--- src/rtl/gemv_seq_if.sv ---
// rtl/gemv_seq_if.sv - memory and GEMV core signal bundle for the layer sequencer
interface gemv_seq_if #(
  parameter int AW = 32
);
  logic          mem_rd_req;
  logic [AW-1:0] mem_rd_addr;
  logic          mem_rd_valid;
  logic [31:0]   mem_rd_data;
  logic          mem_wr_req;
  logic [AW-1:0] mem_wr_addr;
  logic [31:0]   mem_wr_data;
  logic          mem_wr_ack;
  logic          core_x_wr_en;
  logic [7:0]    core_x_wr_data;
  logic          core_w_wr_en;
  logic [7:0]    core_w_wr_data;
  logic          core_b_wr_en;
  logic [31:0]   core_b_wr_data;
  logic          core_start;
  logic          core_len_64;
  logic          core_out_64;
  logic          core_bias_en;
  logic          core_busy;
  logic          core_done;
  logic          core_clear_done;
  logic          core_y_rd_en;
  logic [31:0]   core_y_rd_data;

  modport master (
    output mem_rd_req, mem_rd_addr, input mem_rd_valid, mem_rd_data,
    output mem_wr_req, mem_wr_addr, mem_wr_data, input mem_wr_ack,
    output core_x_wr_en, core_x_wr_data, core_w_wr_en, core_w_wr_data,
    output core_b_wr_en, core_b_wr_data, core_start,
    output core_len_64, core_out_64, core_bias_en,
    input core_busy, core_done,
    output core_clear_done, core_y_rd_en, input core_y_rd_data
  );

  modport slave (
    input mem_rd_req, mem_rd_addr, output mem_rd_valid, mem_rd_data,
    input mem_wr_req, mem_wr_addr, mem_wr_data, output mem_wr_ack,
    input core_x_wr_en, core_x_wr_data, core_w_wr_en, core_w_wr_data,
    input core_b_wr_en, core_b_wr_data, core_start,
    input core_len_64, core_out_64, core_bias_en,
    output core_busy, core_done,
    input core_clear_done, core_y_rd_en, output core_y_rd_data
  );
endinterface

--- src/rtl/gemv_seq.sv ---
// rtl/gemv_seq.sv - autonomous fetch/compute/writeback sequencer for the int8 GEMV core
module gemv_seq #(
  parameter int AW    = 32,
  parameter int CYC_W = 32
) (
  input  logic             clk,
  input  logic             reset,
  input  logic             go,
  input  logic [AW-1:0]    cfg_x_base,
  input  logic [AW-1:0]    cfg_w_base,
  input  logic [AW-1:0]    cfg_b_base,
  input  logic [AW-1:0]    cfg_y_base,
  input  logic             cfg_len_64,
  input  logic             cfg_out_64,
  input  logic             cfg_bias_en,
  input  logic             cfg_relu_en,
  output logic             busy,
  output logic             done,
  output logic [CYC_W-1:0] cycles,
  gemv_seq_if.master       bus
);

  typedef enum logic [3:0] {
    S_IDLE, S_CLR, S_LD_X, S_LD_W, S_LD_B, S_START, S_WAIT, S_WR_Y, S_FIN
  } state_t;

  state_t        state;
  logic [AW-1:0] x_base, w_base, b_base, y_base;
  logic          len_64, out_64, bias_en, relu_en;
  logic [10:0]   word_cnt;
  logic [1:0]    byte_idx;
  logic          pushing;
  logic [31:0]   rd_word;

  logic          rd_req, wr_req;
  logic [AW-1:0] rd_addr, wr_addr;
  logic [31:0]   wr_data;
  logic          x_en, w_en, b_en, start_p, clr_p;
  logic [7:0]    x_data, w_data;
  logic [31:0]   b_data;

  logic [10:0]   nx, nw, ny, n_cur;
  logic [AW-1:0] base_cur;
  logic [7:0]    next_byte;
  logic [31:0]   y_wr;

  always_comb begin
    nx = len_64 ? 11'd16 : 11'd8;
    ny = out_64 ? 11'd64 : 11'd32;
    case ({out_64, len_64})
      2'b00:   nw = 11'd256;
      2'b11:   nw = 11'd1024;
      default: nw = 11'd512;
    endcase
    n_cur    = nx;
    base_cur = x_base;
    if (state == S_LD_W) begin
      n_cur    = nw;
      base_cur = w_base;
    end else if (state == S_LD_B) begin
      n_cur    = ny;
      base_cur = b_base;
    end
  end

  always_comb begin
    case (byte_idx)
      2'd1:    next_byte = rd_word[15:8];
      2'd2:    next_byte = rd_word[23:16];
      2'd3:    next_byte = rd_word[31:24];
      default: next_byte = rd_word[7:0];
    endcase
  end

  assign y_wr = (relu_en && bus.core_y_rd_data[31]) ? 32'd0 : bus.core_y_rd_data;

  assign bus.mem_rd_req      = rd_req;
  assign bus.mem_rd_addr     = rd_addr;
  assign bus.mem_wr_req      = wr_req;
  assign bus.mem_wr_addr     = wr_addr;
  assign bus.mem_wr_data     = wr_data;
  assign bus.core_x_wr_en    = x_en;
  assign bus.core_x_wr_data  = x_data;
  assign bus.core_w_wr_en    = w_en;
  assign bus.core_w_wr_data  = w_data;
  assign bus.core_b_wr_en    = b_en;
  assign bus.core_b_wr_data  = b_data;
  assign bus.core_start      = start_p;
  assign bus.core_clear_done = clr_p;
  assign bus.core_len_64     = len_64;
  assign bus.core_out_64     = out_64;
  assign bus.core_bias_en    = bias_en;
  // The Y read pointer must advance in the very cycle the write is acknowledged.
  assign bus.core_y_rd_en    = (state == S_WR_Y) && wr_req && bus.mem_wr_ack;

  always_ff @(posedge clk) begin
    if (reset) begin
      state    <= S_IDLE;
      busy     <= 1'b0;
      done     <= 1'b0;
      cycles   <= '0;
      x_base   <= '0;
      w_base   <= '0;
      b_base   <= '0;
      y_base   <= '0;
      len_64   <= 1'b0;
      out_64   <= 1'b0;
      bias_en  <= 1'b0;
      relu_en  <= 1'b0;
      word_cnt <= '0;
      byte_idx <= '0;
      pushing  <= 1'b0;
      rd_word  <= '0;
      rd_req   <= 1'b0;
      rd_addr  <= '0;
      wr_req   <= 1'b0;
      wr_addr  <= '0;
      wr_data  <= '0;
      x_en     <= 1'b0;
      x_data   <= '0;
      w_en     <= 1'b0;
      w_data   <= '0;
      b_en     <= 1'b0;
      b_data   <= '0;
      start_p  <= 1'b0;
      clr_p    <= 1'b0;
    end else begin
      x_en    <= 1'b0;
      w_en    <= 1'b0;
      b_en    <= 1'b0;
      start_p <= 1'b0;
      clr_p   <= 1'b0;
      if (busy) cycles <= cycles + 1'b1;

      case (state)
        S_IDLE: begin
          if (go) begin
            x_base  <= cfg_x_base;
            w_base  <= cfg_w_base;
            b_base  <= cfg_b_base;
            y_base  <= cfg_y_base;
            len_64  <= cfg_len_64;
            out_64  <= cfg_out_64;
            bias_en <= cfg_bias_en;
            relu_en <= cfg_relu_en;
            busy    <= 1'b1;
            done    <= 1'b0;
            cycles  <= '0;
            clr_p   <= 1'b1;
            state   <= S_CLR;
          end
        end

        S_CLR: begin
          word_cnt <= '0;
          pushing  <= 1'b0;
          rd_req   <= 1'b1;
          rd_addr  <= x_base;
          state    <= S_LD_X;
        end

        S_LD_X, S_LD_W, S_LD_B: begin
          if (rd_req) begin
            if (bus.mem_rd_valid) begin
              rd_req   <= 1'b0;
              rd_word  <= bus.mem_rd_data;
              word_cnt <= word_cnt + 11'd1;
              pushing  <= 1'b1;
              // Bias words are a single push, so they skip straight to the drain step.
              byte_idx <= (state == S_LD_B) ? 2'd0 : 2'd1;
              if (state == S_LD_X) begin
                x_en   <= 1'b1;
                x_data <= bus.mem_rd_data[7:0];
              end else if (state == S_LD_W) begin
                w_en   <= 1'b1;
                w_data <= bus.mem_rd_data[7:0];
              end else begin
                b_en   <= 1'b1;
                b_data <= bus.mem_rd_data;
              end
            end
          end else if (pushing) begin
            if (byte_idx != 2'd0) begin
              byte_idx <= byte_idx + 2'd1;
              if (state == S_LD_X) begin
                x_en   <= 1'b1;
                x_data <= next_byte;
              end else begin
                w_en   <= 1'b1;
                w_data <= next_byte;
              end
            end else begin
              pushing <= 1'b0;
              if (word_cnt != n_cur) begin
                rd_req  <= 1'b1;
                rd_addr <= base_cur + AW'(word_cnt);
              end else begin
                word_cnt <= '0;
                if (state == S_LD_X) begin
                  rd_req  <= 1'b1;
                  rd_addr <= w_base;
                  state   <= S_LD_W;
                end else if (state == S_LD_W && bias_en) begin
                  rd_req  <= 1'b1;
                  rd_addr <= b_base;
                  state   <= S_LD_B;
                end else begin
                  start_p <= 1'b1;
                  state   <= S_START;
                end
              end
            end
          end
        end

        S_START: state <= S_WAIT;

        S_WAIT: begin
          if (bus.core_done && !bus.core_busy) begin
            word_cnt <= '0;
            state    <= S_WR_Y;
          end
        end

        S_WR_Y: begin
          if (wr_req) begin
            if (bus.mem_wr_ack) begin
              wr_req   <= 1'b0;
              word_cnt <= word_cnt + 11'd1;
              if (word_cnt + 11'd1 == ny) begin
                clr_p <= 1'b1;
                state <= S_FIN;
              end
            end
          end else begin
            // Y data is sampled one cycle after the pointer moved, so it is already the next word.
            wr_req  <= 1'b1;
            wr_addr <= y_base + AW'(word_cnt);
            wr_data <= y_wr;
          end
        end

        S_FIN: begin
          busy  <= 1'b0;
          done  <= 1'b1;
          state <= S_IDLE;
        end

        default: state <= S_IDLE;
      endcase
    end
  end

endmodule

--- src/flat_wrapper.sv ---
// flat-port wrapper written by rule: the top's interface ports become plain ports
module gemv_seq_flat 
#(
  parameter int AW    = 32,
  parameter int CYC_W = 32
)
  (clk, reset, go, cfg_x_base, cfg_w_base, cfg_b_base, cfg_y_base, cfg_len_64, cfg_out_64, cfg_bias_en, cfg_relu_en, busy, done, cycles, bus_mem_rd_req, bus_mem_rd_addr, bus_mem_rd_valid, bus_mem_rd_data, bus_mem_wr_req, bus_mem_wr_addr, bus_mem_wr_data, bus_mem_wr_ack, bus_core_x_wr_en, bus_core_x_wr_data, bus_core_w_wr_en, bus_core_w_wr_data, bus_core_b_wr_en, bus_core_b_wr_data, bus_core_start, bus_core_len_64, bus_core_out_64, bus_core_bias_en, bus_core_busy, bus_core_done, bus_core_clear_done, bus_core_y_rd_en, bus_core_y_rd_data);
  gemv_seq_if #(.AW(AW)) bus_i ();
  input  logic clk;
  input  logic reset;
  input  logic go;
  input  logic [AW-1:0] cfg_x_base;
  input  logic [AW-1:0] cfg_w_base;
  input  logic [AW-1:0] cfg_b_base;
  input  logic [AW-1:0] cfg_y_base;
  input  logic cfg_len_64;
  input  logic cfg_out_64;
  input  logic cfg_bias_en;
  input  logic cfg_relu_en;
  output logic busy;
  output logic done;
  output logic [CYC_W-1:0] cycles;
  output wire logic [$bits(bus_i.mem_rd_req)-1:0] bus_mem_rd_req;
  output wire logic [$bits(bus_i.mem_rd_addr)-1:0] bus_mem_rd_addr;
  input wire logic [$bits(bus_i.mem_rd_valid)-1:0] bus_mem_rd_valid;
  input wire logic [$bits(bus_i.mem_rd_data)-1:0] bus_mem_rd_data;
  output wire logic [$bits(bus_i.mem_wr_req)-1:0] bus_mem_wr_req;
  output wire logic [$bits(bus_i.mem_wr_addr)-1:0] bus_mem_wr_addr;
  output wire logic [$bits(bus_i.mem_wr_data)-1:0] bus_mem_wr_data;
  input wire logic [$bits(bus_i.mem_wr_ack)-1:0] bus_mem_wr_ack;
  output wire logic [$bits(bus_i.core_x_wr_en)-1:0] bus_core_x_wr_en;
  output wire logic [$bits(bus_i.core_x_wr_data)-1:0] bus_core_x_wr_data;
  output wire logic [$bits(bus_i.core_w_wr_en)-1:0] bus_core_w_wr_en;
  output wire logic [$bits(bus_i.core_w_wr_data)-1:0] bus_core_w_wr_data;
  output wire logic [$bits(bus_i.core_b_wr_en)-1:0] bus_core_b_wr_en;
  output wire logic [$bits(bus_i.core_b_wr_data)-1:0] bus_core_b_wr_data;
  output wire logic [$bits(bus_i.core_start)-1:0] bus_core_start;
  output wire logic [$bits(bus_i.core_len_64)-1:0] bus_core_len_64;
  output wire logic [$bits(bus_i.core_out_64)-1:0] bus_core_out_64;
  output wire logic [$bits(bus_i.core_bias_en)-1:0] bus_core_bias_en;
  input wire logic [$bits(bus_i.core_busy)-1:0] bus_core_busy;
  input wire logic [$bits(bus_i.core_done)-1:0] bus_core_done;
  output wire logic [$bits(bus_i.core_clear_done)-1:0] bus_core_clear_done;
  output wire logic [$bits(bus_i.core_y_rd_en)-1:0] bus_core_y_rd_en;
  input wire logic [$bits(bus_i.core_y_rd_data)-1:0] bus_core_y_rd_data;
  assign bus_mem_rd_req = bus_i.mem_rd_req;
  assign bus_mem_rd_addr = bus_i.mem_rd_addr;
  assign bus_i.mem_rd_valid = bus_mem_rd_valid;
  assign bus_i.mem_rd_data = bus_mem_rd_data;
  assign bus_mem_wr_req = bus_i.mem_wr_req;
  assign bus_mem_wr_addr = bus_i.mem_wr_addr;
  assign bus_mem_wr_data = bus_i.mem_wr_data;
  assign bus_i.mem_wr_ack = bus_mem_wr_ack;
  assign bus_core_x_wr_en = bus_i.core_x_wr_en;
  assign bus_core_x_wr_data = bus_i.core_x_wr_data;
  assign bus_core_w_wr_en = bus_i.core_w_wr_en;
  assign bus_core_w_wr_data = bus_i.core_w_wr_data;
  assign bus_core_b_wr_en = bus_i.core_b_wr_en;
  assign bus_core_b_wr_data = bus_i.core_b_wr_data;
  assign bus_core_start = bus_i.core_start;
  assign bus_core_len_64 = bus_i.core_len_64;
  assign bus_core_out_64 = bus_i.core_out_64;
  assign bus_core_bias_en = bus_i.core_bias_en;
  assign bus_i.core_busy = bus_core_busy;
  assign bus_i.core_done = bus_core_done;
  assign bus_core_clear_done = bus_i.core_clear_done;
  assign bus_core_y_rd_en = bus_i.core_y_rd_en;
  assign bus_i.core_y_rd_data = bus_core_y_rd_data;
  gemv_seq #(.AW(AW), .CYC_W(CYC_W)) u_core (.clk(clk), .reset(reset), .go(go), .cfg_x_base(cfg_x_base), .cfg_w_base(cfg_w_base), .cfg_b_base(cfg_b_base), .cfg_y_base(cfg_y_base), .cfg_len_64(cfg_len_64), .cfg_out_64(cfg_out_64), .cfg_bias_en(cfg_bias_en), .cfg_relu_en(cfg_relu_en), .busy(busy), .done(done), .cycles(cycles), .bus(bus_i));
endmodule
--- config.mk ---
export PLATFORM = asap7
export DESIGN_NAME = gemv_seq_flat
export DESIGN_NICKNAME = d
export VERILOG_FILES = /design/src/rtl/gemv_seq_if.sv /design/src/rtl/gemv_seq.sv /design/src/flat_wrapper.sv
export SDC_FILE = /design/constraint.sdc
export NUM_CORES = 1
export LEC_CHECK = 0
export BUFFER_PORTS_ARGS = -buffer_cell BUFx3_ASAP7_75t_R
export CAP_MARGIN = 25
export CORE_ASPECT_RATIO = 0.5
export CORE_MARGIN = 1.5
export CORE_UTILIZATION = 45
export CORNER = TC
export DETAILED_ROUTE_END_ITERATION = 12
export GPL_ROUTABILITY_DRIVEN = 0
export PLACE_DENSITY_LB_ADDON = 0.08
export SLEW_MARGIN = 15
export SYNTH_ARGS = -nofsm -noshare
export SYNTH_HDL_FRONTEND = slang
export SYNTH_SLANG_ARGS = --single-unit
--- constraint.sdc ---
# times in ps, capacitances in fF
create_clock -name clk -period 930 [get_ports clk]
set_input_delay 186 -clock clk [delete_from_list [all_inputs] [get_ports clk]]
set_output_delay 186 -clock clk [all_outputs]
set_load 5 [all_outputs]
==> metrics, run 1 <==
fmax=1410 MHz; max-slew violations=0; Register-to-Register Setup Slack=219 ps; synth top area cells=DFFHQNx1, OA211x2, NAND2x1; clk root buf=BUFx8; GRT Total Usage=10.7%; Post-route DRC=0; Synth top area share=37.0%; HP Class=reg -> reg; Die Width=38.9 um; CP startpoint kind=flip-flop; Seq cells post-synth=367; Clock Skew=9.25 ps; core region area=628 um2; number of antenna-violating nets in the routed design=0; synthesis-to-finish area growth=12.5%; power density over the cells=5250 nW/um2; final setup TNS=0 ps; Placed Cells=2703; fin cells=2736; Critical Path RT=1005 ps; Initial DRT Pass Iterations=4; sequential fraction of the synthesis area=37.0%; Finished Cell Area=325 um2; critical-path maximum fanout=22; Buf+Inv Stages, Crit Path=0; Synthesis Warnings=1; WL/cell=2.77 um; Synth Cell Area=289 um2; Reg clk slew, reported paths=19 ps; Filler Cells Inserted=3451; fraction of layout cells with a size suffix above 1=42.8%; n_diodes=0; Synth Flop Type=DFFHQNx1; CP Cell Sequence=AND2x2 > AND3x1 > AOI22x1 > OR3x1 > AO221x1 > OA21x2 > AOI221x1 > NAND2x1 > OR4x1 > AOI21x1; Slew @ Worst Pin=251 ps; Starting DRT DRC Count=719; hold buffer count at cts=0; Rel. slew slack=21.5%; Worst EP arrival=786 ps; Final Power=1.71 mW; Crit path max-delay family=simple AND/OR/NAND/NOR gates; Clock Tree Buf Depth=3; Leak Pwr=326 nW; post-CTS sizing=0; clock sink count=367; largest net degree at the start of global routing=122; DP HPWL=5.51 mm; first-pass GRT wire length=11.1 mm; clock latency at the later pin of the worst-skew pair=94 ps; minimum clock period after layout=711 ps; routed via count=21700; placed cell areas=317 um2; Setup CP Type=reg -> reg; Hold Vio Cnt, Final=0; slowest CP cell=AND3x1; PortBufs=391; nets@finish=2767; Final setup violation count=0; total CTS buffers=19; Die ar.=813 um2; Max-Cap Viols=0; CTS tree=done; height of the die=20.9 um; postcts setup bufs=0; routed wire length=7.57 mm; fin crit share=76.4%; post-synth top area cell=DFFHQNx1; Async SR Flop Fraction=0%; syn nets=2512; library cells used by synthesis=38; maximum vdd ir drop=2240 uV; Worst Setup End Kind=flip-flop; status=finished clean; vias per inst=7.93; vias in the first global route=18900; Finished Core Util=51.8%; H-tree depth=1; CP max stage delay=107 ps; # IOs=392; initial core utilization=46.1%; unrepaired setup endpoints after global routing=false; Avg Cell Area, Syn=0.125 um2; FP Rows=65; Cells after Synth=2307; GRT Residual Overflow=0
-- metal layers --
| metal | vias to the layer above | global-route usage, % | wire (um) |
|---|---|---|---|
| M6 | 0 | 0 | 0 |
| M4 | 342 | 2.67 | 601 |
| M7 | - | 0 | 0 |
| M5 | 0 | 2.83 | 383 |
| M2 | 11700 | 26.1 | 3170 |
| M1 | 8356 | - | - |
| M3 | 1270 | 20.6 | 3420 |
-- worst reg2reg max path, stage delays in order (launching register included) --
cell and delay [ps]:
DFFHQNx1 97, AND2x2 69, AND3x1 115, AOI22x1 41, OR3x1 41, AO221x1 87, OA21x2 52, AOI221x1 69
NAND2x1 58, OR4x1 51, AOI21x1 14
-- metrics by stage --
stage | worst slack (ps) | hold WS, ps
2_1_floorplan | 371 | 56.4
3_3_place_gp | 251 | 60.6
3_5_place_dp | 244 | 60.0
4_1_cts | 235 | 61.0
5_1_grt | 204 | 62.4
6_report | 219 | 60.0
-- worst paths after layout --
kind                                   from                        end  cells past startpoint
setup reg to reg            u_core.state[0]         u_core.word_cnt[9]                     10
hold / removal    u_core.bus.mem_rd_addr[9]  u_core.bus.mem_rd_addr[9]                      1
hold reg to reg   u_core.bus.mem_rd_addr[9]  u_core.bus.mem_rd_addr[9]                      1
setup / recovery            u_core.state[0]         u_core.word_cnt[9]                     10
-- layout by cell type (no fill, tap or decap), types with 42 or more instances in the layout --
| cell | netlist | routed |
|---|---|---|
| BUFx3 | 0 | 413 |
| DFFHQNx1 | 367 | 367 |
| NAND2x1 | 274 | 274 |
| OA211x2 | 272 | 272 |
| INVx1 | 271 | 270 |
| AO21x1 | 136 | 136 |
| OR3x1 | 115 | 115 |
| AND2x2 | 97 | 97 |
| AND3x1 | 76 | 76 |
| OA21x2 | 74 | 74 |
| OR2x2 | 69 | 69 |
| NOR2x1 | 60 | 60 |
| XNOR2x2 | 42 | 42 |
-- cells in the mapped netlist (all sizes together), types with 3 or more instances --
library cell	count
OA31	26
AND3	76
OA222	5
AND2	97
OA22	5
AO21	136
OR2	69
XOR2	29
DFFHQN	367
AND4	22
OR5	7
MAJ	19
NAND3	3
AO221	8
AOI221	3
OAI21	40
NOR3	8
AO211	3
NAND2	274
NOR2	60
AO31	7
XNOR2	43
INV	271
BUF	182
OA21	74
OR4	25
AOI211	9
OR3	115
OA211	272
AOI21	27
AO22	3
AO32	13
-- logic make-up after synthesis --
group	Yosys count	share of synthesized area [%]
xor gates and xnor gates	72	4.00
DFF	367	37.0
AOI/OAI and AO/OA	638	25.9
and+or+nand+nor	756	23.4
adders and majority gates	21	1.00
buffers and inverters	453	8.68
-- state kept, by name, summed over array words and instances, names as in the netlist, 2 cells and up --
signal,count
u_core.byte_idx,2
u_core.y_base,32
u_core.bus.mem_wr_addr,32
u_core.cycles,32
u_core.word_cnt,11
u_core.x_base,32
u_core.state,4
u_core.bus.mem_wr_data,32
u_core.bus.core_b_wr_data,32
u_core.bus.core_w_wr_data,8
u_core.rd_word,32
u_core.w_base,32
u_core.bus.mem_rd_addr,32
u_core.bus.core_x_wr_data,8
u_core.b_base,32
-- power breakdown --
group / internal (mW) / leakage [nW] / switching, mW / total [mW]
registers: 0.600 / 81.4 / 0.0809 / 0.681
logic: 0.339 / 233 / 0.360 / 0.700
clock network: 0.164 / 11.6 / 0.166 / 0.329
-- cell type report --
type | count | area [um2] | share of cell area (%)
Sequential cell | 367 | 107 | 32.9
Clock buffer | 28 | 7.16 | 2.20
Timing Repair Buffer | 416 | 36.9 | 11.3
Inverter | 271 | 11.9 | 3.66
Clock inverter | 4 | 0.467 | 0.143
Tap cell | 163 | 4.75 | 1.46
Multi-Input combinational cell | 1487 | 157 | 48.3
Note: power is estimated with default switching activity, not from simulation.
==> run 2: changes to the inputs <==
==> constraint.sdc (replaced) <==
# times in ps, capacitances in fF
create_clock -name clk -period 660 [get_ports clk]
set_input_delay 132 -clock clk [delete_from_list [all_inputs] [get_ports clk]]
set_output_delay 132 -clock clk [all_outputs]
set_load 5 [all_outputs]
==> metrics, run 2 (same netlist as run 1, synthesis figures left out) <==
status=finished clean; sequential cell fraction of total power=39.5%; commonest non-fill, non-tap cells in the layout=BUFx3, DFFHQNx1, NAND2x1; Setup WS pre-CTS=43.1 ps; Setup CP Type=reg -> reg; max-slew violations=0; Post-route DRC=0; GRT Residual Overflow=0; final worst setup slack=32.5 ps; hold buffer count at cts=0; n_diodes=0; first-pass GRT wire length=11.3 mm; maximum vdd ir drop=3440 uV; Starting DRT DRC Count=518; Critical Path RT=740 ps; synthesis-to-finish area growth=12.8%; commonest non-fill, non-tap cell in the layout=BUFx3; clock sink count=367; Slew @ Worst Pin=284 ps; PortBufs=391; clk root buf=BUFx8; Die Width=38.9 um; Worst Setup End Kind=flip-flop; Finished Cell Area=327 um2; nets@finish=2778; total CTS buffers=19; postcts setup bufs=0; Hold Vio Cnt, Final=0; Clock Skew=11.1 ps; Initial DRT Pass Iterations=4; post-CTS sizing=0; # IOs=392; Clock Tree Buf Depth=3; number of antenna-violating nets in the routed design=0; routed wire length=7.67 mm; minimum clock period after layout=628 ps; Rel. slew slack=11.4%; CTS tree=done; initial core utilization=46.1%; P_sw=0.866 mW; core region area=628 um2; power density over the cells=7410 nW/um2; CP startpoint kind=flip-flop; clock latency at the later pin of the worst-skew pair=95 ps; unrepaired setup endpoints after global routing=false; vias in the first global route=19500; DP HPWL=5.60 mm; vias per inst=7.97; WL/cell=2.79 um; fmax=1590 MHz; logic gate share of total power=41.5%; final setup TNS=0 ps; largest net degree at the start of global routing=109; P_int=1.55 mW; critical-path maximum fanout=26; Switching Fraction=35.8%; FP Rows=65; fin crit share=95.1%; Final setup violation count=0; H-tree depth=1; placed cell areas=319 um2; fraction of layout cells with a size suffix above 1=43.0%; GRT Total Usage=10.9%; height of the die=20.9 um; Leak Pwr=328 nW; HP Class=reg -> reg; clock share of power=18.9%; routed via count=21900; Max-Cap Viols=0; Final Power=2.42 mW; Die ar.=813 um2; Worst EP arrival=708 ps; Filler Cells Inserted=3486; Reg clk slew, reported paths=19 ps
[run 2: cell type report]
| type | count | area, um2 | share of cell area (%) |
|---|---|---|---|
| multi-input cells | 1487 | 157 | 48.2 |
| flip-flops and latches | 367 | 107 | 32.8 |
| repair buffers | 427 | 38.1 | 11.7 |
| inverters | 271 | 11.9 | 3.64 |
| clock buffers | 26 | 6.79 | 2.08 |
| well taps | 163 | 4.75 | 1.46 |
| clock inverters | 7 | 0.744 | 0.228 |
[run 2: per-layer routing]
layer	wire length (um)	vias up	share of wire (%)	GRT usage, %
M1	-	8379	-	-
M2	3210	11900	42	26.5
M3	3450	1227	45	20.9
M4	614	358	8.0	2.96
M5	394	2	5.1	2.84
M6	0	0	0	0
M7	0	-	0	0
[run 2: metrics by stage]
step	std cells	utilization, %	hold slack (ps)
3_5_place_dp	2714	50.7	58.2
4_1_cts	2747	51.9	59.4
5_1_grt	2748	52.0	59.1
2_1_floorplan	2307	-	56.4
3_3_place_gp	2714	50.7	59.0
6_report	2748	52.0	59.3
[run 2: final timing paths]
check / to / depth (start not counted) / start / slack (ps)
setup reg to reg: u_core.bus.mem_rd_addr[30] / 11 / u_core.state[2] / 32
hold reg to reg: u_core.bus.mem_rd_addr[9] / 1 / u_core.bus.mem_rd_addr[9] / 59
setup / recovery: u_core.bus.mem_rd_addr[30] / 11 / u_core.state[2] / 32
hold / removal: u_core.bus.mem_rd_addr[9] / 1 / u_core.bus.mem_rd_addr[9] / 59
[run 2: worst max-delay path, stage by stage (launching register included)]
cell	delay, ps
DFFHQNx1	80
AND2x2	68
AND2x2	79
OA31x2	64
XNOR2x2	37
AND4x1	33
AO221x1	35
AOI21x1	53
OR4x1	65
XOR2x2	40
OA211x2	25
AO21x1	15
[run 2: power groups by stage]
stage	clock network, mW	registers, mW	logic, mW
after floorplan	0	0.948	0.852
after global placement	0	0.983	0.991
after detailed placement	0	0.981	0.993
after CTS	0.465	0.957	0.997
after global routing	0.482	0.962	1.05
final	0.458	0.956	1.01
==> run 3: changes to the inputs <==
==> constraint.sdc (replaced) <==
# times in ps, capacitances in fF
create_clock -name clk -period 790 [get_ports clk]
set_input_delay 158 -clock clk [delete_from_list [all_inputs] [get_ports clk]]
set_output_delay 158 -clock clk [all_outputs]
set_load 5 [all_outputs]
==> metrics, run 3 (same netlist as run 1, synthesis figures left out) <==
initial core utilization=46.1%; routed wire length=7.72 mm; power density over the cells=6270 nW/um2; Worst Setup End Kind=flip-flop; unrepaired setup endpoints after global routing=false; Finished Cell Area=326 um2; commonest non-fill, non-tap cell in the layout=BUFx3; minimum clock period after layout=691 ps; Max-Cap Viols=0; Die ar.=813 um2; synthesis-to-finish area growth=12.8%; logic gate share of total power=40.3%; Clock Tree Buf Depth=3; worst reg2reg path endpoint=u_core.word_cnt[9]; maximum vdd ir drop=2900 uV; DP HPWL=5.62 mm; Buf+Inv Stages, Crit Path=2; status=finished clean; slowest CP cell=DFFHQNx1; Clock Skew=9.53 ps; core region area=628 um2; Final setup violation count=0; final worst setup slack=98.7 ps; P_int=1.32 mW; Crit path max-delay family=simple AND/OR/NAND/NOR gates; HP Class=reg -> reg; CP Cell Sequence=NOR2x1 > BUFx3 > AND2x2 > OA21x2 > XNOR2x2 > OR3x1 > AO221x1 > BUFx3 > OA21x2 > AOI221x1 > NAND2x1 > OR4x1 > AOI21x1; height of the die=20.9 um; commonest non-fill, non-tap cells in the layout=BUFx3, DFFHQNx1, NAND2x1; M4 Wirelength=631 um; clock share of power=20.5%; # IOs=392; Setup WS pre-CTS=127 ps; FP Rows=65; reg2reg start=u_core.state[0]; Register-to-Register Setup Slack=99 ps; Initial DRT Pass Iterations=4; placed cell areas=318 um2; Critical Path RT=864 ps; number of antenna-violating nets in the routed design=0; Hold EP=u_core.bus.mem_rd_addr[9]; H-tree depth=1; max-slew violations=0; largest net degree at the start of global routing=100; fin crit share=87.5%; post-CTS sizing=0; vias per inst=7.99; CP startpoint kind=flip-flop; Worst EP arrival=765 ps; Worst Hold Launch=u_core.bus.mem_rd_addr[9]; fin cells=2739; fmax=1450 MHz; fraction of layout cells with a size suffix above 1=42.8%; CTS tree=done; Setup CP Type=reg -> reg; critical-path maximum fanout=26; Die Width=38.9 um; Placed Cells=2705; GRT Total Usage=10.9%; Reg clk slew, reported paths=20 ps; PortBufs=391; postcts setup bufs=0; final setup TNS=0 ps; Worst Reg-to-Reg Cells=13; worst hold path depth=1; nets@finish=2768; n_diodes=0; sequential cell fraction of total power=39.2%; GRT Residual Overflow=0; hold buffer count at cts=0; vias in the first global route=19100; clock latency at the later pin of the worst-skew pair=94 ps; Slew @ Worst Pin=254 ps; WL/cell=2.82 um; clock sink count=367; total CTS buffers=19; first-pass GRT wire length=11.2 mm; M3 WL=3.48 mm; Leak Pwr=327 nW; clk root buf=BUFx8; Starting DRT DRC Count=641; Hold Vio Cnt, Final=0; Post-route DRC=0; routed via count=21900; Rel. slew slack=20.7%; Filler Cells Inserted=3390; CP max stage delay=93 ps; P_sw=0.723 mW; M2 WL=3.19 mm; hold slack=60.2 ps; Switching Fraction=35.4%
## run 3: how the worst max path moves through the flow
stage,startpoint,endpoint,slack [ps],cells after the start
floorplan,u_core.state[1],u_core.bus.mem_rd_addr[12],231,16
global placement,u_core.state[0],u_core.word_cnt[9],136,13
detailed placement,u_core.state[0],u_core.word_cnt[9],127,13
CTS,u_core.state[0],u_core.word_cnt[9],119,13
global route,u_core.state[0],u_core.word_cnt[6],80,13
finish,u_core.state[0],u_core.word_cnt[9],99,13
## run 3: cell type report
cell class / instances / area, um2 / share of cell area, %
Clock buffer: 29 / 7.96 / 2.44
Multi-Input combinational cell: 1487 / 157 / 48.2
Clock inverter: 5 / 0.787 / 0.241
Tap cell: 163 / 4.75 / 1.46
Timing Repair Buffer: 417 / 36.7 / 11.2
Sequential cell: 367 / 107 / 32.8
Inverter: 271 / 11.9 / 3.65
## run 3: per-layer routing
| layer | global-route usage [%] | vias to the layer above | share of wire, % |
|---|---|---|---|
| M1 | - | 8361 | - |
| M2 | 26.1 | 11900 | 41 |
| M3 | 20.9 | 1290 | 45 |
| M4 | 2.91 | 351 | 8.2 |
| M5 | 3.04 | 0 | 5.4 |
| M6 | 0 | 0 | 0 |
| M7 | 0 | - | 0 |
## run 3: power groups by stage
stage | registers, mW | clock network [mW] | logic, mW
CTS | 0.803 | 0.422 | 0.821
floorplan | 0.792 | 0 | 0.712
global placement | 0.824 | 0 | 0.815
finish | 0.802 | 0.418 | 0.825
global route | 0.807 | 0.439 | 0.859
detailed placement | 0.823 | 0 | 0.818
## run 3: stage by stage
stage	utilization [%]	power (mW)
after CTS	51.9	2.05
after global placement	50.5	1.64
after detailed placement	50.5	1.64
final	51.9	2.04
after floorplan	-	1.50
after global routing	51.9	2.10
